<file path="config.mk">
export PLATFORM = asap7
export DESIGN_NAME = me_frame_loader
export DESIGN_NICKNAME = d
export VERILOG_FILES = /design/src/rtl/me_pkg.sv /design/src/rtl/me_frame_loader.sv
export SDC_FILE = /design/constraint.sdc
export NUM_CORES = 1
export LEC_CHECK = 0
export ABC_CLOCK_PERIOD_IN_PS = 510
export BUFFER_PORTS_ARGS = -buffer_cell BUFx2_ASAP7_75t_R
export CAP_MARGIN = 25
export CORE_MARGIN = 1
export CORE_UTILIZATION = 50
export CORNER = WC
export DETAILED_ROUTE_END_ITERATION = 8
export GPL_ROUTABILITY_DRIVEN = 0
export PLACE_DENSITY = 0.75
export REMOVE_ABC_BUFFERS = 1
export SLEW_MARGIN = 20
export SYNTH_ARGS = -nofsm -noshare
export SYNTH_HDL_FRONTEND = slang
export SYNTH_SLANG_ARGS = --single-unit
</file>
<file path="constraint.sdc">
# times in ps, capacitances in fF
create_clock -name in_clk -period 510 [get_ports in_clk]
set_input_delay 102 -clock in_clk [delete_from_list [all_inputs] [get_ports in_clk]]
set_output_delay 102 -clock in_clk [all_outputs]
set_load 5 [all_outputs]
</file>
<file path="src/rtl/me_pkg.sv">
// me_pkg: shared state encoding, memory depths and address widths for the ME frame loader
package me_pkg;

    localparam int SW_DEPTH = 961;
    localparam int RB_DEPTH = 256;
    localparam int SW_AW    = $clog2(SW_DEPTH);
    localparam int RB_AW    = $clog2(RB_DEPTH);

    typedef enum logic [2:0] {
        IDLE,
        LOAD_SW,
        LOAD_RB,
        FLUSH,
        RUN,
        RESULT
    } state_t;

endpackage

</file>
<file path="src/rtl/me_frame_loader.sv">
// me_frame_loader: streams SW/RB pixels into the ME core memories, runs the core and returns min SAD
module me_frame_loader
    import me_pkg::*;
#(
    parameter int DATA_WIDTH      = 8,
    parameter int SW_MEMORY_DEPTH = SW_DEPTH,
    parameter int RB_MEMORY_DEPTH = RB_DEPTH,
    parameter int MAX_DATA_WIDTH  = 16,
    parameter int TIMEOUT_CYCLES  = 4096
) (
    input  logic                               in_clk,
    input  logic                               in_rst,
    input  logic                               in_start,
    input  logic                               in_pix_valid,
    input  logic [DATA_WIDTH-1:0]              in_pix_data,
    output logic                               out_pix_ready,
    output logic                               out_sw_write_en,
    output logic [$clog2(SW_MEMORY_DEPTH)-1:0] out_sw_write_addr,
    output logic [DATA_WIDTH-1:0]              out_sw_write_data,
    output logic                               out_rb_write_en,
    output logic [$clog2(RB_MEMORY_DEPTH)-1:0] out_rb_write_addr,
    output logic [DATA_WIDTH-1:0]              out_rb_write_data,
    output logic                               out_me_enable,
    input  logic [MAX_DATA_WIDTH-1:0]          in_me_min_sad,
    input  logic                               in_me_done,
    output logic                               out_res_valid,
    input  logic                               in_res_ready,
    output logic [MAX_DATA_WIDTH-1:0]          out_res_sad,
    output logic                               out_res_timeout,
    output logic                               out_busy
);

    localparam int AW_SW = $clog2(SW_MEMORY_DEPTH);
    localparam int AW_RB = $clog2(RB_MEMORY_DEPTH);
    localparam int TW    = $clog2(TIMEOUT_CYCLES);

    state_t           state, next;
    logic [AW_SW-1:0] cnt;
    logic [TW-1:0]    tcnt;
    logic             done_q;
    logic             acc, sw_last, rb_last, done_edge, t_end;

    // Every output below decodes registered state only, so no input reaches an output combinationally.
    assign out_pix_ready = (state == LOAD_SW) || (state == LOAD_RB);
    assign out_me_enable = state == RUN;
    assign out_res_valid = state == RESULT;
    assign out_busy      = state != IDLE;

    assign acc       = in_pix_valid && out_pix_ready;
    assign sw_last   = cnt == AW_SW'(SW_MEMORY_DEPTH - 1);
    assign rb_last   = cnt == AW_SW'(RB_MEMORY_DEPTH - 1);
    assign done_edge = in_me_done && !done_q;
    assign t_end     = tcnt == TW'(TIMEOUT_CYCLES - 1);

    // State register
    always_ff @(posedge in_clk) begin
        if (!in_rst) state <= IDLE;
        else         state <= next;
    end

    // Next-state logic; a done edge and a timeout in the same RUN cycle both leave, the edge's SAD wins below
    always_comb begin
        next = state;
        case (state)
            IDLE:    next = in_start ? LOAD_SW : IDLE;
            LOAD_SW: next = (acc && sw_last) ? LOAD_RB : LOAD_SW;
            LOAD_RB: next = (acc && rb_last) ? FLUSH : LOAD_RB;
            FLUSH:   next = RUN;
            RUN:     next = (done_edge || t_end) ? RESULT : RUN;
            RESULT:  next = in_res_ready ? IDLE : RESULT;
            default: next = IDLE;
        endcase
    end

    // Pixel counter, registered write ports, timeout counter, done edge detector and result capture
    always_ff @(posedge in_clk) begin
        if (!in_rst) begin
            cnt               <= '0;
            tcnt              <= '0;
            done_q            <= 1'b0;
            out_sw_write_en   <= 1'b0;
            out_sw_write_addr <= '0;
            out_sw_write_data <= '0;
            out_rb_write_en   <= 1'b0;
            out_rb_write_addr <= '0;
            out_rb_write_data <= '0;
            out_res_sad       <= '0;
            out_res_timeout   <= 1'b0;
        end else begin
            done_q          <= in_me_done;
            out_sw_write_en <= acc && state == LOAD_SW;
            out_rb_write_en <= acc && state == LOAD_RB;
            if (acc && state == LOAD_SW) begin
                out_sw_write_addr <= cnt;
                out_sw_write_data <= in_pix_data;
            end
            if (acc && state == LOAD_RB) begin
                out_rb_write_addr <= cnt[AW_RB-1:0];
                out_rb_write_data <= in_pix_data;
            end
            if (state == IDLE)
                cnt <= '0;
            else if (acc)
                cnt <= ((state == LOAD_SW) ? sw_last : rb_last) ? '0 : cnt + 1'b1;
            tcnt <= (state == RUN) ? tcnt + 1'b1 : '0;
            if (state == RUN && done_edge) begin
                out_res_sad     <= in_me_min_sad;
                out_res_timeout <= 1'b0;
            end else if (state == RUN && t_end) begin
                out_res_sad     <= '1;
                out_res_timeout <= 1'b1;
            end
        end
    end

endmodule

</file>
---- Yosys cells after proc, flatten, opt, wreduce, memory -nomap -nowiden ----
Index checks and enable logic that the tools add are counted.
word-level totals
  register bits after elaboration ......... 79
  logic and storage cells ................. 50
cells by class
  bitwise gates (word level) .............. 1
  add/subtract/negate cells ............... 2
  mux-type cells .......................... 10
  reductions and logical operators ........ 17
  equal/unequal tests ..................... 8
operator list
  cell                                                               number
  16-bit two-way mux                                                 2
  3-bit case mux with 6 select lines                                 1
  12-bit by 1-bit adder with 12-bit output (second input constant)   1
  12-bit == test (second input constant)                             1
  10-bit by 1-bit adder with 10-bit output (second input constant)   1
  10-bit == test (second input constant)                             1
  10-bit by 8-bit == test with 1-bit output (second input constant)  1
  10-bit two-way mux                                                 1
  1-bit logical AND                                                  8
  3-bit by 2-bit == test with 1-bit output (second input constant)   2
  3-bit == test (second input constant)                              2
  1-bit two-way mux                                                  4
  2-bit OR reduction                                                 2
  3-bit by 1-bit == test with 1-bit output (second input constant)   1
  3-bit logical NOT                                                  1
  3-bit two-way mux                                                  1
  3-bit nonzero test                                                 1
  1-bit logical OR                                                   2
  2-bit two-way mux                                                  1
  2-bit AND reduction                                                1
  2-bit nonzero test                                                 1
  1-bit logical NOT                                                  1
  1-bit inverter                                                     1

---- Depth between registers and ports, before layout ----
Gate-level depths: netlist of the first run.
  depth in word-level cells ............... 6
  depth in mapped cells ................... 8
  depth with buffers taken out ............ 5

---- Worst setup path after synthesis of the first run ----
OpenSTA, ideal clock, no wires.
  kind .................................... register to register
  start point ............................. register tcnt[0]
  end point ............................... register out_res_sad[10]
  slack ................................... 7.7 ps
  required time ........................... 482.4 ps
  cell stages (with the launch flop) ...... 9
  arrival ................................. 474.8 ps
  path through ............................ DFFHQNx1 -> OR5x1 -> OR3x1 -> OR4x1 -> BUFx6f -> BUFx12f -> NAND3x1 -> OA211x2 -> BUFx2
on the way
  longest elaborated chain between the ends .. 3
ends and longest elaborated chain
  what                          RTL line                RTL
  start: declaration            me_frame_loader.sv:39   logic [TW-1:0] tcnt;
  start signal: assignment      me_frame_loader.sv:105  tcnt <= (state == RUN) ? tcnt + 1'b1 : '0;
  12-bit == test                me_frame_loader.sv:53   assign t_end = tcnt == TW'(TIMEOUT_CYCLES - 1);
  1-bit logical AND             me_frame_loader.sv:109  end else if (state == RUN && t_end) begin
  2-bit nonzero test (no line)  n/a
  end signal: assignment        me_frame_loader.sv:107  out_res_sad <= in_me_min_sad;
  end: declaration              me_frame_loader.sv:28   output logic [MAX_DATA_WIDTH-1:0] out_res_sad,
No other way between the ends.
A chain may end at the register's enable or synchronous reset.

---- Worst setup path in the final report of the first run ----
  start point ............................. register state[0]
  end point ............................... output port out_res_valid
on the way
  longest elaborated chain between the ends .. 1
ends and longest elaborated chain
  what                      RTL line               RTL
  start: declaration        me_frame_loader.sv:37  state_t state, next;
  start signal: assignment  me_frame_loader.sv:58  else state <= next;
  3-bit == test             me_frame_loader.sv:46  assign out_res_valid = state == RESULT;
  end: declaration          me_frame_loader.sv:26  output logic out_res_valid,
No other way between the ends.

==> impl_results.md, run 1 <==
* Post-route ant nets at 0
* Synthesized cell area at 55.19 um2
* CTS tree: done
* Top area cells in the synthesized netlist: DFFHQNx1 (42%), OA211x2 (11%), BUFx2 (10%), NAND2x1 (5.5%), NAND3x1 (4.9%)
* Post-DP Area at 58.99 um2
* Worst setup SP type: flip-flop
* CTS max path bufs at 2
* Worst Hold Class: input port to flip-flop
* Synth Register Bits at 79
* GRT Total Usage at 7.558%
* Clk Tree Root Cell: BUFx2
* Die width at 12.51 um
* M4 routed WL at 89 um
* Final net count at 509
* Slew Limit Fails at 0
* # DRC at 0
* Fin cells at 559
* Wire length per cell at 1.673 um
* Finished Cell Area at 60.83 um2
* Global-route wire length before repair at 1517 um
* Routed WL at 935 um
* Yosys cell types at 26
* Final setup viols at 0
* Clk_skew at 10.06 ps
* Headroom to the max-slew limit at 41.70%
* GRT overflow at 0
* Initial DRC Count at 103
* Antenna diode instance count at 0
* Setup Crit Path Kind: flip-flop to output pin
* VDD IR max at 2059 uV
* Dominant cell type by area after synthesis: DFFHQNx1
* Worst slew pin tran at 186.6 ps
* Synthesized area per cell at 0.1249 um2
* PwrDens at 4310 nW/um2
* DR vias at 3,674
* Drt first pass iters at 4
* Htree depth at 3
* # rows at 38
* Status: completed
* Placed cell count at 542
* Die footprint at 156.4 um2
* Fmax at 2064 MHz
* Clock slew at reported path FFs at 56 ps
* Area Growth Syn to Fin at 10.23%
* Post-Route Setup TNS at 0 ps
* Port Buffers at 86
* Leakage dissipation at 844.0 nW
* Initial Utilization at 51.34%
* Share of layout cells above drive strength 1 at 45.76%
* Synthesized instance count at 442
* I/O pins at 87
* Vias in the first global route at 3,510
* Routed length on M2 at 365 um
* Largest net degree at the start of global routing at 35
* CP required at 408 ps
* Crit Path Max Fanout at 9
* DR WL M3 at 431 um
* DIE HEIGHT at 12.51 um
* Unrepaired setup endpoints after global routing: false
* Via/cell ratio at 6.572
* Period Utilization, post-route at 94.98%
* Share of the synthesized area in the top cell type at 41.74%
* Hold Path Stages at 2
* Clk sink count at 79
* Core Footprint at 107.5 um2
* Worst Reg2Reg Path Length in Cells at 6
* Slowest-stage cell, CP: DFFHQNx1
* Worst EP arrival at 382 ps
* Kind of end point of the critical path: output pin
* YS warnings at 1
* Clock Latency Late Sink at 98 ps
* Crit path cell chain: INVx1 > AND3x1 > BUFx2
* Hpwl dp at 689.8 um
* Final hold violation count at 0
* Minimum clock period at 484.4 ps
* Sequential share of the synthesized area at 41.74%
* CP max stage delay at 132 ps
* CTS Buf Count at 9
* Max Cap Viol at 0
path summary, 6_finish.rpt:
| kind | startpoint | end | slack, ps |
|---|---|---|---|
| hold / removal | in_me_done | done_q$_SDFF_PN0_ | 30 |
| hold reg to reg | tcnt[6]$_SDFF_PN0_ | tcnt[6]$_SDFF_PN0_ | 97 |
| setup / recovery | state[0]$_SDFF_PN0_ | out_res_valid | 26 |
| setup reg to reg | tcnt[2]$_SDFF_PN0_ | out_res_sad[2]$_SDFFE_PN0P_ | 33 |
cell usage after synthesis:
master    count
DFFHQNx1     79
BUFx2        77
INVx1        62
OA211x2      54
NAND2x1      35
AND3x1       27
OR2x2        23
NAND3x1      17
OR3x1        14
AND2x2       12
OR4x1         6
OAI21x1       5
AND4x1        4
NOR2x1        4
OA21x2        4
XOR2x2        4
AND5x1        3
OR5x1         3
XNOR2x2       2
AO21x1        1
AO33x2        1
AOI21x1       1
BUFx12f       1
BUFx6f        1
NOR3x1        1
OA33x2        1
logic make-up after synthesis:
| kind of cell | Yosys count | synth area share (%) |
|---|---|---|
| buffers and inverters | 141 | 15.83 |
| flip-flops | 79 | 41.74 |
| XOR/XNOR | 6 | 1.744 |
| AO/OA/AOI/OAI | 67 | 14.11 |
| AND/OR/NAND/NOR | 149 | 26.58 |
per-stage QoR:
stage / hold slack [ps] / total power [W] / setup WS (ps) / utilization (%)
global placement: 95.96 / 0.0001777 / 51.45 / 54.88
floorplan: 93.78 / 0.0001686 / -41.58 / -
detailed placement: 97.35 / 0.0001779 / 43.87 / 54.88
finish: 30.00 / 0.0002622 / 25.58 / 56.59
CTS: 25.95 / 0.0002631 / 1.630 / 56.44
global route: 17.65 / 0.0002696 / 2.608 / 56.59
state kept, by name (all words and copies together) (netlist names), 3 cells and up:
register,flops
out_sw_write_addr,10
out_res_sad,16
out_rb_write_data,8
state,3
tcnt,12
cnt,10
out_rb_write_addr,8
out_sw_write_data,8
worst max-delay path, delay by kind of cell, from the launching register on:
| family | cells | cell delay, ps |
|---|---|---|
| buf+inv | 2 | 104 |
| flops | 1 | 132 |
| simple gates | 1 | 49 |
cell type report:
class | count | area (um2)
fill | 571 | 46.66
multi-input combinational | 222 | 23.42
sequential | 79 | 23.04
timing repair buffer | 105 | 7.771
inverter | 62 | 2.712
tap | 76 | 2.216
clock buffer | 14 | 1.604
clock inverter | 1 | 0.07290
metal layers:
layer  GRT usage (%)  vias up  part of all wire (%)
M1                 -     1485                     -
M2             16.30     1931                    39
M3             14.56      193                    46
M4             2.813       65                   9.5
M5             3.500        0                   5.1
M6                 0        0                     0
M7                 0        -                     0
report_power, final:
| part | internal, W | total [W] | switching, W |
|---|---|---|---|
| Combinational | 0.00000994 | 0.0000236 | 0.0000130 |
| Clock | 0.0000433 | 0.0000907 | 0.0000473 |
| Sequential | 0.000147 | 0.000148 | 0.00000122 |
| Total | 0.000200 | 0.000262 | 0.0000616 |
what timing repair did:
item / CTS / global route
setup endpoints to repair: 0 / 1
setup buffers: 0 / 2
gates resized for setup: 0 / 0
hold buffers: 0 / 0
layout by cell type, fill, tap and decap left out:
master,Yosys,final
OA33x2,1,1
OR4x1,6,6
AOI21x1,1,1
NAND2x1,35,35
XNOR2x2,2,2
AND4x1,4,4
INVx3,0,1
AND2x2,12,12
OAI21x1,5,5
OA21x2,4,4
NOR3x1,1,1
NAND3x1,17,17
INVx1,62,62
BUFx24,0,1
BUFx3,0,2
OR5x1,3,3
OR2x2,23,23
BUFx5,0,2
NOR2x1,4,4
AND3x1,27,27
XOR2x2,4,4
BUFx10,0,1
BUFx2,77,111
AO21x1,1,1
BUFx4f,0,2
DFFHQNx1,79,79
OA211x2,54,54
AO33x2,1,1
OR3x1,14,14
AND5x1,3,3
(Power assumes the default switching activity.)
==> inputs of run 2 (changes only) <==
- ABC_AREA: default -> 1
==> run 2 against run 1 <==
Net effect: via count decreased by 6.0%; sequential share of layout area is 0.19 points lower; power hardly changed; core utilization is 3.8 points higher; critical path depth is 1 higher; critical path type unchanged; worst setup slack worse by 2.0 ps; non-clock buffer count down 12; clock-buffer cell count grew 1.
==> impl_results.md, run 2 <==
* CP max stage delay at 130 ps (-2 ps)
* Biggest register: out_res_sad
* Die footprint at 149.6 um2 (-4.3%)
* Drt first pass iters at 3 (-1)
* R2R setup slack at 65 ps (+32 ps)
* Most frequent cells in the layout: BUFx2 (101), INVx1 (82), DFFHQNx1 (77)
* Headroom to the max-slew limit at 49.30% (+7.6 points)
* Final setup viols at 0 (unchanged)
* GRT overflow at 0 (unchanged)
* GRT Total Usage at 7.875% (+0.32 points)
* Worst slew pin tran at 162.2 ps (-24.33 ps)
* Clock slew at reported path FFs at 57 ps (about the same)
* Sequential share of the synthesized area at 44.02% (+2.3 points)
* CTS tree: done
* Unrepaired setup endpoints after global routing: false
* Area Growth Syn to Fin at 16.97%
* Slowest-stage cell, CP: DFFHQNx2
* Antenna diode instance count at 0 (unchanged)
* Core Footprint at 101.4 um2 (-5.6%)
* Final hold violation count at 0 (unchanged)
* Period Utilization, post-route at 95.38% (+0.39 points)
* Most common cell in the netlist: INVx1
* Vias in the first global route at 3,363 (-4.2%)
* Most used cell along the critical path: BUFx2
* CP required at 408 ps (about the same)
* I/O pins at 87 (unchanged)
* Async SR Flop Fraction at 0% (unchanged)
* Global-route wire length before repair at 1540 um (+1.5%)
* Dominant synthesized flop cell: DFFHQNx1
* Wire length per cell at 1.640 um (-2.0%)
* Fin cells at 572 (+2.3%)
* Leakage dissipation at 814.3 nW (-3.5%)
* Post-Route Setup TNS at 0 ps (unchanged)
* Post-route ant nets at 0 (unchanged)
* Dominant cell type by area after synthesis: DFFHQNx1
* Minimum clock period at 486.4 ps (+1.991 ps)
* Htree depth at 3 (unchanged)
* Die width at 12.23 um (-2.2%)
* Clk sink count at 79 (unchanged)
* # rows at 37 (-2.6%)
* Synthesized area per cell at 0.1292 um2 (+3.5%)
* CTS Buf Count at 9 (unchanged)
* Clock Latency Late Sink at 97 ps (about the same)
* Port Buffers at 86 (unchanged)
* Worst EP arrival at 384 ps (+2 ps)
* Worst setup SP type: flip-flop
* Initial DRC Count at 64 (-38%)
* Worst Hold Class: input port to flip-flop
* # DRC at 0 (unchanged)
* Leading cell type in the layout, fill and taps excluded: BUFx2
* Crit path cell chain: BUFx2 > NAND3x2 > NAND2x1 > BUFx2
* Placed cell count at 555 (+2.4%)
* Synth Register Bits at 79 (unchanged)
* Status: completed
* Commonest cells in the netlist: INVx1 (82), DFFHQNx1 (79), OA21x2 (69), AOI21x1 (27), NAND2x1 (25)
* Fmax at 2056 MHz (-0.41%)
* Synthesized cell area at 52.33 um2 (-5.2%)
* VDD IR max at 1935 uV (-6.0%)
* Max reg flops at 16 (unchanged)
* Share of the synthesized area in the top cell type at 44.02% (+2.3 points)
* Hold-fix buffers, CTS at 0 (unchanged)
* CTS max path bufs at 2 (unchanged)
* CP delay by family, top: flip-flops
* Synthesized instance count at 405 (-8.4%)
* YS warnings at 1 (unchanged)
* Hpwl dp at 710.1 um (+2.9%)
* Final net count at 523 (+2.8%)
* Largest registers: out_res_sad x16, tcnt x12
* DIE HEIGHT at 12.23 um (-2.2%)
* Crit Path Max Fanout at 6 (-3)
* Max Cap Viol at 0 (unchanged)
* Largest net degree at the start of global routing at 25 (-29%)
* PwrDens at 4285 nW/um2 (-0.59%)
* Slew Limit Fails at 0 (unchanged)
* Clk_skew at 9.185 ps (-0.8780 ps)
* Top area cells in the synthesized netlist: DFFHQNx1 (44%), OA21x2 (13%), INVx1 (6.9%), AOI21x1 (6.0%), OAI21x1 (4.5%)
* Clk Tree Root Cell: BUFx2
* Routed WL at 938 um (+0.32%)
* Kind of end point of the critical path: output pin
* Share of layout cells above drive strength 1 at 41.77% (-4.0 points)
* DR vias at 3,454 (-6.0%)
* Setup Crit Path Kind: flip-flop to output pin
* Via/cell ratio at 6.038 (-8.1%)
* Initial Utilization at 51.60% (+0.25 points)
* Buf/Inv on CP at 2 (unchanged)
* Yosys cell types at 26 (unchanged)
run 2: changes by cell type after synthesis, moves of 12 or more:
| cell | delta |
|---|---|
| OA21x2 | +65 |
| OA211x2 | -54 |
| NOR2x1 | +19 |
| NAND3x1 | -12 |
| AOI21x1 | +26 |
| OR3x1 | -14 |
| OR2x2 | -21 |
| OAI21x1 | +15 |
| INVx1 | +20 |
| BUFx2 | -68 |
run 2: logic make-up after synthesis:
family	Yosys count	synth area share, %
AO/OA/AOI/OAI	126	26.11
buffers and inverters	104	10.95
AND/OR/NAND/NOR	92	17.67
flip-flops	79	44.02
XOR/XNOR	4	1.254
run 2: cell type report:
class | instances | area, um2
Clock buffer | 15 | 1.487
Clock inverter | 1 | 0.07290
Fill cell | 556 | 40.21
Inverter | 88 | 3.995
Multi-Input combinational cell | 222 | 23.56
Sequential cell | 79 | 23.07
Tap cell | 74 | 2.158
Timing Repair Buffer | 93 | 6.867
run 2: worst paths after layout:
kind | from | to | depth (start not counted)
min | in_me_min_sad[12] | out_res_sad[12]$_SDFFE_PN0P_ | 3
max reg2reg | state[0]$_SDFF_PN0_ | out_sw_write_data[0]$_SDFFE_PN0P_ | 7
max | state[1]$_SDFF_PN0_ | out_pix_ready | 4
min reg2reg | out_res_sad[9]$_SDFFE_PN0P_ | out_res_sad[9]$_SDFFE_PN0P_ | 1
run 2: routing by layer:
layer	GRT usage [%]	routed length, um
M4	2.967	66
M2	18.67	411
M3	14.27	417
M5	2.902	41
M7	0	0
M6	0	0
run 2: report_power, final:
group          internal [W]  leakage (nW)  total (W)  switching, W
sequential         0.000147           202   0.000148    0.00000102
combinational     0.0000127           587  0.0000298     0.0000165
clock             0.0000372          24.6  0.0000844     0.0000472
total              0.000197           814   0.000262     0.0000648
run 2: repair_timing:
item	in CTS	in global routing
setup endpoints to repair	0	2
setup buffers	0	1
resized for setup	0	2
run 2: metrics by stage:
stage | hold slack (ps) | power, W | instance area [um2] | setup WS (ps) | utilization (%)
floorplan | 75.28 | 0.0001738 | 50.59 | 2.389 | -
global placement | 77.47 | 0.0001841 | 59.47 | 73.34 | 58.64
detailed placement | 78.25 | 0.0001844 | 59.47 | 68.06 | 58.64
CTS | 23.72 | 0.0002641 | 61.03 | 1.785 | 60.18
global route | 17.68 | 0.0002704 | 61.21 | 4.268 | 60.35
finish | 28.80 | 0.0002623 | 61.21 | 23.59 | 60.35
run 2: worst reg2reg max path, delay by kind of cell (launching register included):
kind | cells | stage delay [ps]
flip-flops | 1 | 115
buffers and inverters | 3 | 184
AO/OA/AOI/OAI | 1 | 38
AND/OR/NAND/NOR | 3 | 89
==> inputs of run 3 (changes only) <==
- ABC_AREA: 1 -> default
- CORE_UTILIZATION: 50 -> 45
- PLACE_DENSITY: 0.75 -> 0.68
- RECOVER_POWER: default -> 50
==> run 3 against run 2 <==
Net effect: die area increased by 14%; maximum frequency rose by 0.57%; combinational power is 22% lower; power fell by 0.83%; non-clock buffer count rose by 7; global-route usage down 0.72 points; register-to-register slack worse by 28 ps; largest power group unchanged; worst setup slack gained 2.8 ps; critical path depth down 1; clock-buffer cell count decreased by 1; final area is 0.98% lower.
==> impl_results.md, run 3 (synthesis results as in run 1) <==
* Crit path cell chain: INVx1 > AND3x1 > BUFx2
* Final worst slack at 26.36 ps (+2.770 ps)
* Setup Crit Path Kind: flip-flop to output pin
* Drt first pass iters at 4 (+1)
* Fmax at 2068 MHz (+0.57%)
* Clk sink count at 79 (unchanged)
* Area Growth Syn to Fin at 9.829%
* Post-route ant nets at 0 (unchanged)
* CTS max path bufs at 2 (unchanged)
* Initial Utilization at 46.38% (-5.2 points)
* Largest net degree at the start of global routing at 61 (+140%)
* Worst slack, placed at 43.07 ps (-24.98 ps)
* Buf/Inv on CP at 2 (unchanged)
* Critical path endpoint: out_res_valid
* Leakage dissipation at 838.0 nW (+2.9%)
* Worst path depth at 3 (-1)
* Crit Path Max Fanout at 12 (+6)
* Crit Reg-Reg Endpoint: out_res_sad[3]$_SDFFE_PN0P_
* I/O pins at 87 (unchanged)
* GRT overflow at 0 (unchanged)
* DIE HEIGHT at 13.07 um (+6.9%)
* Vias in the first global route at 3,447 (+2.5%)
* Initial DRC Count at 96 (+50%)
* CTS tree: done
* Largest registers: out_res_sad x16, tcnt x12
* Final total power at 0.0002601 W (-0.83%)
* Worst slew pin tran at 270.2 ps (+107.9 ps)
* Global-route wire length before repair at 1560 um (+1.3%)
* # DRC at 0 (unchanged)
* Period Utilization, post-route at 94.83% (-0.54 points)
* Wire length per cell at 1.707 um (+4.1%)
* Clk_skew at 5.497 ps (-3.688 ps)
* Hpwl dp at 680.3 um (-4.2%)
* Share of layout cells above drive strength 1 at 45.51% (+3.7 points)
* Biggest register: out_res_sad
* Minimum clock period at 483.6 ps (-2.770 ps)
* Port Buffers at 86 (unchanged)
* Status: completed
* GRT Total Usage at 7.151% (-0.72 points)
* CP max stage delay at 135 ps (+5 ps)
* Core Footprint at 119.0 um2 (+17%)
* Antenna diode instance count at 0 (unchanged)
* Most frequent cells in the layout: BUFx2 (99), DFFHQNx1 (78), INVx1 (62)
* CP required at 408 ps (about the same)
* Finished Core Util at 50.94% (-9.4 points)
* Max reg flops at 16 (unchanged)
* # rows at 40 (+8.1%)
* Clock slew at reported path FFs at 35 ps (-22 ps)
* PwrDens at 4291 nW/um2 (+0.15%)
* Critical path startpoint: state[0]$_SDFF_PN0_
* Worst setup SP type: flip-flop
* Die footprint at 170.9 um2 (+14%)
* Worst EP arrival at 382 ps (-3 ps)
* Kind of end point of the critical path: output pin
* Routed WL at 954 um (+1.7%)
* Final setup viols at 0 (unchanged)
* DR vias at 3,624 (+4.9%)
* Max Cap Viol at 0 (unchanged)
* Worst r2r src: tcnt[2]$_SDFF_PN0_
* Final net count at 504 (-3.6%)
* Headroom to the max-slew limit at 15.58% (-34 points)
* Layout fillers at 627 (+13%)
* Clk Tree Root Cell: BUFx4
* CP delay by family, top: flip-flops
* Clock Latency Late Sink at 91 ps (-6 ps)
* Slew Limit Fails at 0 (unchanged)
* Unrepaired setup endpoints after global routing: false
* Final hold violation count at 0 (unchanged)
* Worst Hold Class: input port to flip-flop
* Hold-fix buffers, CTS at 0 (unchanged)
* R2R setup slack at 37 ps (-28 ps)
* Via/cell ratio at 6.483 (+7.4%)
* CTS Buf Count at 9 (unchanged)
* Worst Reg2Reg Path Length in Cells at 6 (-1)
* Htree depth at 3 (unchanged)
* VDD IR max at 2422 uV (+25%)
* Die width at 13.07 um (+6.9%)
* Slowest-stage cell, CP: DFFHQNx2
* Leading cell type in the layout, fill and taps excluded: BUFx2
-- run 3: cell count changes in the layout (fill, tap and decap cells not counted), sizes merged, moves of 6 or more --
cell	change
AND3	+8
AO21	-6
AOI21	-26
BUF	+6
INV	-25
NAND2	+8
NAND3	+11
NOR2	-19
OA21	-65
OA211	+54
OAI21	-15
OR2	+21
OR3	+14
OR4	+6
-- run 3: power by group --
| group | internal (W) | switching (W) |
|---|---|---|
| clock network | 0.0000410 | 0.0000471 |
| logic | 0.00000995 | 0.0000128 |
| registers | 0.000147 | 0.00000141 |
-- run 3: worst min path at each step --
stage	start	end	slack (ps)	depth (start not counted)
2_1_floorplan	tcnt[4]$_SDFF_PN0_	tcnt[4]$_SDFF_PN0_	94	2
6_report	in_me_done	done_q$_SDFF_PN0_	41	2
5_1_grt	in_me_done	done_q$_SDFF_PN0_	32	2
3_3_place_gp	tcnt[4]$_SDFF_PN0_	tcnt[4]$_SDFF_PN0_	97	2
4_1_cts	in_me_done	done_q$_SDFF_PN0_	37	2
3_5_place_dp	tcnt[4]$_SDFF_PN0_	tcnt[4]$_SDFF_PN0_	98	2
-- run 3: layer usage --
metal | vias up | wire [um] | GRT usage (%)
M7 | - | 0 | 0
M6 | 0 | 0 | 0
M5 | 0 | 62 | 3.959
M4 | 73 | 80 | 2.262
M3 | 210 | 447 | 13.48
M2 | 1865 | 364 | 15.54
M1 | 1476 | - | -
-- run 3: repair_timing --
item                                    CTS  global route
setup buffers                             0             0
gates resized for setup                   0             1
endpoints found under the setup margin    0             1
-- run 3: worst reg2reg max path, stage by stage (launching register included) --
cell and delay (ps):
DFFHQNx1 97, OR5x1 92, OR3x1 56, OR4x1 60, BUFx5 59, NAND3x1 45, OA211x2 44
-- run 3: final cells by class --
cell class	count	area [um2]	share of cell area [%]
Multi-Input combinational cell	222	23.42	38.63
Inverter	62	2.712	4.474
Timing Repair Buffer	100	7.450	12.29
Clock buffer	14	1.502	2.478
Sequential cell	79	23.05	38.03
Clock inverter	2	0.1458	0.2406
Tap cell	80	2.333	3.849
-- run 3: stage by stage --
stage	setup TNS, ps	instances	hold slack, ps	instance area, um2
2_1_floorplan	-694.3	363	93.78	49.16
5_1_grt	0	559	32.08	60.61
3_5_place_dp	0	543	97.92	58.99
6_report	0	559	41.27	60.61
3_3_place_gp	0	543	96.64	58.99
4_1_cts	0	559	37.19	60.64
